## src/rtl/dpram_copier.sv

```systemverilog
// Byte-serial block copy engine driving one port of a 256-byte registered dual-port RAM.
// Optional fill mode (constant write, no reads) is enabled by defining COPIER_FILL_EN.
module dpram_copier (
    input  logic       clk,
    input  logic       rst,
    input  logic       start,
    input  logic [7:0] src_addr,
    input  logic [7:0] dst_addr,
    input  logic [7:0] len,
    output logic       busy,
    output logic       done,
    output logic [7:0] ram_addr,
    output logic [7:0] ram_wdata,
    output logic       ram_we,
    input  logic [7:0] ram_rdata
`ifdef COPIER_FILL_EN
    ,
    input  logic       fill,
    input  logic [7:0] fill_data
`endif
);

    localparam logic [2:0] S_IDLE = 3'd0;
    localparam logic [2:0] S_RD   = 3'd1;
    localparam logic [2:0] S_WAIT = 3'd2;
    localparam logic [2:0] S_WR   = 3'd3;
    localparam logic [2:0] S_DONE = 3'd4;

    logic [2:0] state;
    logic [7:0] src;
    logic [7:0] dst;
    logic [7:0] cnt;

`ifdef COPIER_FILL_EN
    logic       fill_mode;
    logic       fill_req;
    logic [7:0] fill_byte;
    assign fill_req  = fill;
    assign fill_byte = fill_data;
`else
    localparam logic       fill_mode = 1'b0;
    localparam logic       fill_req  = 1'b0;
    localparam logic [7:0] fill_byte = 8'h00;
`endif

    // NOTE: non-blocking assignments so every register sees the pre-edge values of the others.
    always_ff @(posedge clk) begin
        if (rst) begin
            state     <= S_IDLE;
            busy      <= 1'b0;
            done      <= 1'b0;
            ram_addr  <= 8'h00;
            ram_wdata <= 8'h00;
            ram_we    <= 1'b0;
            src       <= 8'h00;
            dst       <= 8'h00;
            cnt       <= 8'h00;
`ifdef COPIER_FILL_EN
            fill_mode <= 1'b0;
`endif
        end else begin
            done <= 1'b0;
            case (state)
                S_IDLE: begin
                    if (start) begin
                        busy <= 1'b1;
                        if (len == 8'd0) begin
                            done  <= 1'b1;
                            state <= S_DONE;
                        end else begin
                            src <= src_addr;
                            dst <= dst_addr;
                            cnt <= len;
`ifdef COPIER_FILL_EN
                            fill_mode <= fill_req;
`endif
                            if (fill_req) begin
                                // Fill skips the read phase; wdata stays constant for the whole run.
                                ram_addr  <= dst_addr;
                                ram_wdata <= fill_byte;
                                ram_we    <= 1'b1;
                                state     <= S_WR;
                            end else begin
                                ram_addr <= src_addr;
                                ram_we   <= 1'b0;
                                state    <= S_RD;
                            end
                        end
                    end
                end
                S_RD: begin
                    state <= S_WAIT;
                end
                S_WAIT: begin
                    ram_addr  <= dst;
                    ram_wdata <= ram_rdata;
                    ram_we    <= 1'b1;
                    state     <= S_WR;
                end
                S_WR: begin
                    src <= src + 8'd1;
                    dst <= dst + 8'd1;
                    cnt <= cnt - 8'd1;
                    if (cnt == 8'd1) begin
                        ram_we <= 1'b0;
                        done   <= 1'b1;
                        state  <= S_DONE;
                    end else if (fill_mode) begin
                        ram_addr <= dst + 8'd1;
                        ram_we   <= 1'b1;
                        state    <= S_WR;
                    end else begin
                        ram_addr <= src + 8'd1;
                        ram_we   <= 1'b0;
                        state    <= S_RD;
                    end
                end
                S_DONE: begin
                    busy  <= 1'b0;
                    state <= S_IDLE;
                end
                default: begin
                    busy   <= 1'b0;
                    ram_we <= 1'b0;
                    state  <= S_IDLE;
                end
            endcase
        end
    end

endmodule

```

## config.mk

```make
export PLATFORM = asap7
export DESIGN_NAME = dpram_copier
export DESIGN_NICKNAME = d
export VERILOG_FILES = /design/src/rtl/dpram_copier.sv
export SDC_FILE = /design/constraint.sdc
export NUM_CORES = 1
export LEC_CHECK = 0
export ABC_CLOCK_PERIOD_IN_PS = 460
export BUFFER_PORTS_ARGS = -buffer_cell BUFx2_ASAP7_75t_R
export CORE_MARGIN = 2
export CORE_UTILIZATION = 61
export CORNER = BC
export DETAILED_ROUTE_END_ITERATION = 12
export PLACE_DENSITY = 0.89
export SETUP_SLACK_MARGIN = 40.0
export SYNTH_ARGS = -nofsm -noshare
export SYNTH_HDL_FRONTEND = slang
export SYNTH_SLANG_ARGS = --single-unit
```

## constraint.sdc

```tcl
# times in ps, capacitances in fF
create_clock -name clk -period 460 [get_ports clk]
set_input_delay 23 -clock clk [delete_from_list [all_inputs] [get_ports clk]]
set_output_delay 23 -clock clk [all_outputs]
set_load 10 [all_outputs]
```

==> impl_metrics.ini, run 1 <==
[floorplan]
rows = 29
die_h_um = 12.2
dieArea_um2 = 149
die_w_um = 12.2
io_pins = 54
initial_core_util = 0.645
core_area_um2 = 63.4

[setup_path]
endpoint_kind = register
crit_type = reg2reg
cp.depth = 5
crit_slowest_cell = DFFHQNx1
crit_path_end = ram_addr[1]
worst-endpoint-arrival_ps = 338
path_delay_family = simple AND/OR/NAND/NOR gates
path_cells = NOR2x2 -> AND2x2 -> AND5x1 -> OR4x1 -> OA211x2
reg2reg_to = ram_addr[1]
rr_worst_depth = 5
startpoint = state[0]
critPathMaxStageDelay_ps = 82
r2r_start = state[0]
start_kind = register
worstPathBufferInverterCount = 0
worst-r2r-setup-slack_ps = 163
cp_max_fo = 29
cp.required_ps = 502

[route]
viasPerCell = 7.49
wl_per_cell_um = 1.96
dr_wl_m4_um = 93
wl_m3_um = 401
drt_iter0_drc = 112
postRouteAntennaNets = 0
m2Wirelength_um = 311
vias = 3250
drc = 0
drt-total-wl_um = 850
dr.pass1.iters = 4
highest_layer = M5

[clock_network]
cts-root-buf = BUFx2
clock_sinks = 46
clock_path_buffers = 2
clk_latency_ps = 42
cts_tree = done
htreeDepth = 2
cts-buffers-inserted = 5
path_clk_slew_ps = 35

[global_route]
overflow = 0
grt_pass1_vias = 2919
grt_first_pass_wirelength_mm = 1.40
grt_usage = 0.0695
grt_max_degree = 33

[yosys]
synth-compound-area-share = 0.309
synthTopCellsByArea = DFFHQNx1 33%, AO21x1 7.9%, OA211x2 7.1%
synth_seq_area_share = 0.328
synthXorXnorAreaFrac = 0.0235
synth_top_area_cell = DFFHQNx1
synth_nets = 368
netlist_area_um2 = 40.9
synth-simple-area-share = 0.236
yosysUniqueCellTypes = 38
synth-async-reset-ratio = 0
synth_seq_cells = 46
synth_comb_area_leader = compound AO/OA/AOI/OAI gates
synthFlopType = DFFHQNx1
syn_avg_cell_area_um2 = 0.123
ys_warn_count = 1
synth_fa_ha_area_frac = 0
syn_inst = 333
yosysTopAreaCellShare = 0.328

[placed_design]
gp_congestion = 0.565
io_buffers = 53
placed_area_um2 = 44.1
dp_hpwl_um = 622

[power_and_ir_drop]
power.density_nw_per_um2 = 11800
peakVddDrop_uv = 3260
p_leak_nw = 27.4

[timing]
post-route-min-period_ps = 297
finalHoldViolCount = 0
fmax_mhz = 3370
fin_skew_ps = 3.99
tightest_slew_ps = 155
rsz0062_at_grt = false
setup_violations = 0
maxSlewViolCount = 0
fin_crit_sh = 0.645
max-slew-margin-rel = 0.514
tns_ps = 0

[layout]
area_growth_pct = 12.5
nNetsFinal = 410
final_area_um2 = 46.1
drive_gt1_frac = 0.364
n_antenna_cell = 0

[run_status]
status = finished, final reports clean

[min_path]
min_path_type = in2reg

[run]
maxCapViolCount = 0
==> synth_stat cells, drive strengths merged, types with 9 or more instances <==
master and instances:
AND3 11, AND2 14, NAND2 19, OA21 9, DFFHQN 46, NOR2 16, AO21 37, OA211 25
OAI21 14, INV 41, OR4 11, AO32 10, BUF 28
==> placed cells by master, fill, tap and decap left out, types with 3 or more instances in the layout <==
master | netlist | final
AO221x1 | 4 | 4
DFFHQNx1 | 46 | 46
INVx1 | 41 | 41
OR5x1 | 5 | 5
OAI21x1 | 14 | 14
AO32x1 | 10 | 10
OA211x2 | 25 | 25
OR3x1 | 6 | 6
NOR2x1 | 14 | 14
AND2x2 | 12 | 12
AND4x1 | 4 | 4
XNOR2x2 | 3 | 3
AOI221x1 | 3 | 3
AND3x1 | 10 | 10
OA21x2 | 9 | 9
BUFx2 | 20 | 67
AOI21x1 | 8 | 8
XOR2x2 | 3 | 3
OR4x1 | 11 | 11
NAND2x1 | 19 | 19
OR2x2 | 5 | 5
AO21x1 | 37 | 37
==> state kept, by name, indices dropped and copies added, names as in the netlist <==
| name | count |
|---|---|
| state | 3 |
| ram_we | 1 |
| dst | 8 |
| ram_addr | 8 |
| cnt | 8 |
| ram_wdata | 8 |
| busy | 1 |
| done | 1 |
| src | 8 |
==> worst reg2reg max path: cells and delay by family (launching register included) <==
family,cells,stage delay [ps]
DFF,1,82
AOI/OAI and AO/OA,1,26
and+or+nand+nor,4,188
==> where the power goes <==
part | internal [mW] | switching (mW) | total, mW
clock | 0.0742 | 0.0548 | 0.129
combinational | 0.0868 | 0.114 | 0.201
sequential | 0.188 | 0.0267 | 0.215
==> layer usage <==
layer	global-route usage	up-vias
M7	0	-
M6	0	0
M5	0.0234	0
M4	0.0220	37
M3	0.134	252
M2	0.158	1697
M1	-	1264
==> logic make-up (layout without fill, tap and decap cells) <==
group                  Yosys count  count (layout)
AO/OA/AOI/OAI                  114             114
XOR/XNOR                         6               6
buffers and inverters           69             112
flip-flops                      46              46
AND/OR/NAND/NOR                 98              98
==> cell type report <==
cell class / count / area [um2]
multi-input cells: 218 / 23.2
fillers: 337 / 17.4
flip-flops and latches: 46 / 13.4
repair buffers: 63 / 4.61
inverters: 41 / 1.79
well taps: 58 / 1.69
clock buffers: 7 / 1.24
clock inverters: 1 / 0.0729
==> stage by stage <==
step / power [mW] / hold WS [ps] / utilization / std cells / setup WS [ps]
floorplan: 0.400 / 27.6 / - / 333 / 263
CTS: 0.545 / 0.930 / 0.726 / 434 / 167
global route: 0.559 / 0.732 / 0.726 / 434 / 153
finish: 0.545 / 1.17 / 0.726 / 434 / 163
global placement: 0.418 / 43.1 / 0.695 / 417 / 170
detailed placement: 0.420 / 42.6 / 0.695 / 417 / 167
==> how the worst min path moves through the flow <==
stage / cells past startpoint / start / slack, ps / to
after detailed placement: 3 / len[6] / 43 / cnt[6]
after CTS: 3 / len[7] / 0.9 / cnt[7]
after floorplan: 2 / len[6] / 28 / cnt[6]
after global placement: 3 / len[6] / 43 / cnt[6]
after global routing: 3 / len[7] / 0.7 / cnt[7]
final: 3 / len[7] / 1 / cnt[7]
==> timing repair <==
action,CTS,global route
resized for setup,0,0
setup buffers,0,0
hold endpoints to repair,9,0
hold buffers,9,0
(Power assumes the default switching activity.)
==> inputs of run 2 (changes only) <==
Settings changed: ABC_CLOCK_PERIOD_IN_PS 460 to 285, CORE_UTILIZATION 61 to 57, PLACE_DENSITY 0.89 to 0.84.
Clock period 460 ps to 285 ps, I/O delays scaled along.
==> impl_metrics.ini, run 2 (same netlist as run 1, synthesis figures left out) <==
[setup_path]
cp.depth = 5
worst-r2r-setup-slack_ps = 57
cp_max_fo = 16
start_kind = register
critPathMaxStageDelay_ps = 60
crit_slowest_cell = OR3x1
crit_type = reg2reg
rr_worst_depth = 5
r2r_start = state[0]
path_cells = BUFx3 -> INVx1 -> OR3x1 -> NAND2x1 -> OA211x2
crit_path_end = ram_wdata[0]
endpoint_kind = register
worst-endpoint-arrival_ps = 262
cp.required_ps = 319
path_delay_family = simple AND/OR/NAND/NOR gates
worstPathBufferInverterCount = 2
startpoint = state[0]
reg2reg_to = ram_wdata[0]

[clock_network]
cts-root-buf = BUFx2
cts-buffers-inserted = 5
clock_sinks = 46
clk_latency_ps = 42
clock_path_buffers = 2
htreeDepth = 2
cts_tree = done
cts_setup_buffers = 0
path_clk_slew_ps = 34

[layout]
area_growth_pct = 17.7
fin_cells = 463
drive_gt1_frac = 0.407
n_antenna_cell = 0
layout_commonest_cell = BUFx2
fillers = 362
nNetsFinal = 437
final_cell_mix = 87 x BUFx2, 46 x DFFHQNx1, 41 x INVx1

[timing]
fin_skew_ps = 4.13
setup_violations = 0
maxSlewViolCount = 0
finalHoldViolCount = 0
fin_crit_sh = 0.800
tns_ps = 0
post-route-min-period_ps = 228
tightest_slew_ps = 146
whs_ps = 1.33
fmax_mhz = 4390
rsz0062_at_grt = false
max-slew-margin-rel = 0.542

[placed_design]
dpl.cell_count = 426
dp_hpwl_um = 639
io_buffers = 53
gp_congestion = 0.554

[power_and_ir_drop]
peakVddDrop_uv = 7380
power_uw = 892
p_leak_nw = 29.0
power.density_nw_per_um2 = 18500

[floorplan]
io_pins = 54
die_w_um = 12.5
initial_core_util = 0.604
die_h_um = 12.5
core_area_um2 = 67.8
rows = 30
dieArea_um2 = 156

[route]
drt-total-wl_um = 891
dr.pass1.iters = 4
drc = 0
postRouteAntennaNets = 0
drt_iter0_drc = 172
vias = 3366
viasPerCell = 7.27
wl_per_cell_um = 1.92

[min_path]
hp-start = dst_addr[5]
min_path_type = in2reg

[global_route]
grt_pass1_vias = 2995
grt_first_pass_wirelength_mm = 1.41
grt_max_degree = 33
overflow = 0
grt_usage = 0.0682

[run_status]
status = finished, final reports clean

[run]
maxCapViolCount = 0
-- run 2: changes by cell type in the layout (fill, tap and decap cells not counted), sizes merged --
cell and delta:
BUF +27
-- run 2: tightest hold or removal path: stages --
cell and delay, ps:
BUFx2 10, INVx1 5, OA211x2 19, AOI211x1 8
-- run 2: area by class of cell --
cell class | count | area [um2] | share of cell area
Multi-Input combinational cell | 218 | 23.2 | 0.482
Sequential cell | 46 | 13.4 | 0.278
Timing Repair Buffer | 90 | 6.68 | 0.139
Tap cell | 60 | 1.75 | 0.0363
Clock buffer | 7 | 1.24 | 0.0257
Clock inverter | 1 | 0.0729 | 0.00151
Inverter | 41 | 1.79 | 0.0372
-- run 2: timing repair --
action,CTS,global route
hold buffers,19,10
gates resized for setup,0,0
endpoints found under the hold margin,19,10
-- run 2: per-stage QoR --
stage / util / area [um2] / worst slack (ps)
floorplan: - / 40.9 / 87.9
finish: 0.711 / 48.2 / 57.1
global route: 0.711 / 48.2 / 51.1
global placement: 0.660 / 44.8 / 60.7
CTS: 0.700 / 47.5 / 60.9
detailed placement: 0.660 / 44.8 / 57.9
-- run 2: where the power goes --
group	internal (mW)	switching (mW)	leakage, nW
clock	0.120	0.0885	1.18
combinational	0.148	0.194	20.3
sequential	0.304	0.0374	7.47
-- run 2: how the worst min path moves through the flow --
stage | endpoint | slack [ps] | cells after the start
floorplan | cnt[6] | 19 | 2
global placement | cnt[6] | 33 | 3
detailed placement | cnt[6] | 34 | 3
CTS | ram_wdata[3] | 0.2 | 3
global route | ram_wdata[5] | 0.04 | 3
finish | dst[5] | 1 | 4
-- run 2: layer usage --
metal,part of all wire,track usage,wire length [um],up-vias
M1,-,-,-,1317
M2,0.35,0.150,309,1753
M3,0.47,0.134,423,256
M4,0.11,0.0206,102,40
M5,0.063,0.0272,56,0
M6,0,0,0,0
M7,0,0,0,-
==> inputs of run 3 (changes only) <==
Settings changed: ABC_CLOCK_PERIOD_IN_PS 285 to 210.
Clock period 285 ps to 210 ps, I/O delays scaled along.
==> impl_metrics.ini, run 3 (same netlist as run 1, synthesis figures left out) <==
[run_status]
status = finished, final reports clean

[global_route]
overflow = 0
grt_first_pass_wirelength_mm = 1.69
grt_pass1_vias = 3473
grt_usage = 0.0842
grt_max_degree = 26

[floorplan]
dieArea_um2 = 156
initial_core_util = 0.604
die_h_um = 12.5
rows = 30
io_pins = 54
die_w_um = 12.5
core_area_um2 = 67.8

[clock_network]
clock_sinks = 46
clock_path_buffers = 2
cts-root-buf = BUFx2
path_clk_slew_ps = 31
htreeDepth = 2
cts-buffers-inserted = 5
cts_tree = done
clk_latency_ps = 42

[route]
drc = 0
wl_per_cell_um = 2.15
vias = 3875
drt-total-wl_mm = 1.14
postRouteAntennaNets = 0
dr.pass1.iters = 4
wl_m3_um = 548
drt_iter0_drc = 148
viasPerCell = 7.33
m2Wirelength_um = 347
dr_wl_m4_um = 172

[setup_path]
rr_worst_depth = 7
worst-r2r-setup-slack_ps = 19
crit_path_end = done
cp.required_ps = 247
worst-endpoint-arrival_ps = 228
endpoint_kind = register
startpoint = state[1]
crit_type = reg2reg
cp_max_fo = 6
r2r_start = state[1]
reg2reg_to = done
start_kind = register

[placed_design]
place_ws_ps = 9.38
dp_hpwl_um = 672
gp_congestion = 0.585
io_buffers = 53

[power_and_ir_drop]
p_leak_nw = 38.0
peakVddDrop_uv = 5250
power_mw = 1.27
power.density_nw_per_um2 = 22900

[timing]
setup_violations = 0
max-slew-margin-rel = 0.756
finalHoldViolCount = 0
worst_slack_ps = 19.0
post-route-min-period_ps = 191
fmax_mhz = 5240
tightest_slew_ps = 77.9
fin_crit_sh = 0.909
fin_skew_ps = 3.78
maxSlewViolCount = 0
tns_ps = 0
rsz0062_at_grt = true

[layout]
layout.area.seq_um2 = 13.5
drive_gt1_frac = 0.514
n_antenna_cell = 0
fillers = 275
multi_input_area_um2 = 24.1
nNetsFinal = 503
layout_commonest_cell = BUFx2
area_growth_pct = 35.5
final_cell_mix = 98 x BUFx2, 43 x DFFHQNx1, 41 x BUFx3

[run]
maxCapViolCount = 0

[min_path]
min_path_type = in2reg
hp-start = len[7]
run 3: report_power, final:
group	internal, mW	switching [mW]
Combinational	0.303	0.323
Sequential	0.414	0.0383
Clock	0.0823	0.111
Total	0.799	0.472
run 3: cell type report:
type	instances	area share
Multi-Input combinational cell	220	0.435
Tap cell	60	0.0316
Sequential cell	46	0.243
Timing Repair Buffer	154	0.244
Clock buffer	8	0.0142
Inverter	41	0.0331
run 3: worst max-delay path, stage by stage (launching register included):
cell	delay, ps
DFFHQNx2	54
BUFx6f	18
NOR2x2	11
AND2x4	19
AND5x2	34
BUFx6f	18
AO21x1	13
AND2x2	16
run 3: metrics by stage:
step / std cells / utilization / hold slack (ps) / area, um2
3_3_place_gp: 446 / 0.692 / 29.6 / 46.9
2_1_floorplan: 333 / - / 15.1 / 41.6
3_5_place_dp: 446 / 0.692 / 29.8 / 46.9
4_1_cts: 523 / 0.806 / 0.884 / 54.6
5_1_grt: 529 / 0.818 / 0.331 / 55.4
6_report: 529 / 0.818 / 1.45 / 55.4
run 3: worst min-delay path by stage:
| stage | end | slack, ps | depth (start not counted) |
|---|---|---|---|
| 3_3_place_gp | cnt[6] | 30 | 3 |
| 6_report | cnt[7] | 1 | 4 |
| 2_1_floorplan | cnt[6] | 15 | 2 |
| 3_5_place_dp | cnt[6] | 30 | 3 |
| 4_1_cts | dst[0] | 0.9 | 3 |
| 5_1_grt | cnt[7] | 0.3 | 4 |
run 3: timing repair:
action                     CTS  global route
setup endpoints to repair   43            43
hold endpoints to repair    31             2
pin swaps                   30            11
hold buffers                36             2
setup buffers               29             4
gates cloned                 4             0
resized for setup           35             6
run 3: layer usage:
metal | part of all wire | GRT usage | up-vias
M7 | 0 | 0 | -
M2 | 0.30 | 0.173 | 1978
M1 | - | - | 1454
M6 | 0 | 0 | 0
M3 | 0.48 | 0.177 | 371
M4 | 0.15 | 0.0294 | 70
M5 | 0.061 | 0.0277 | 2
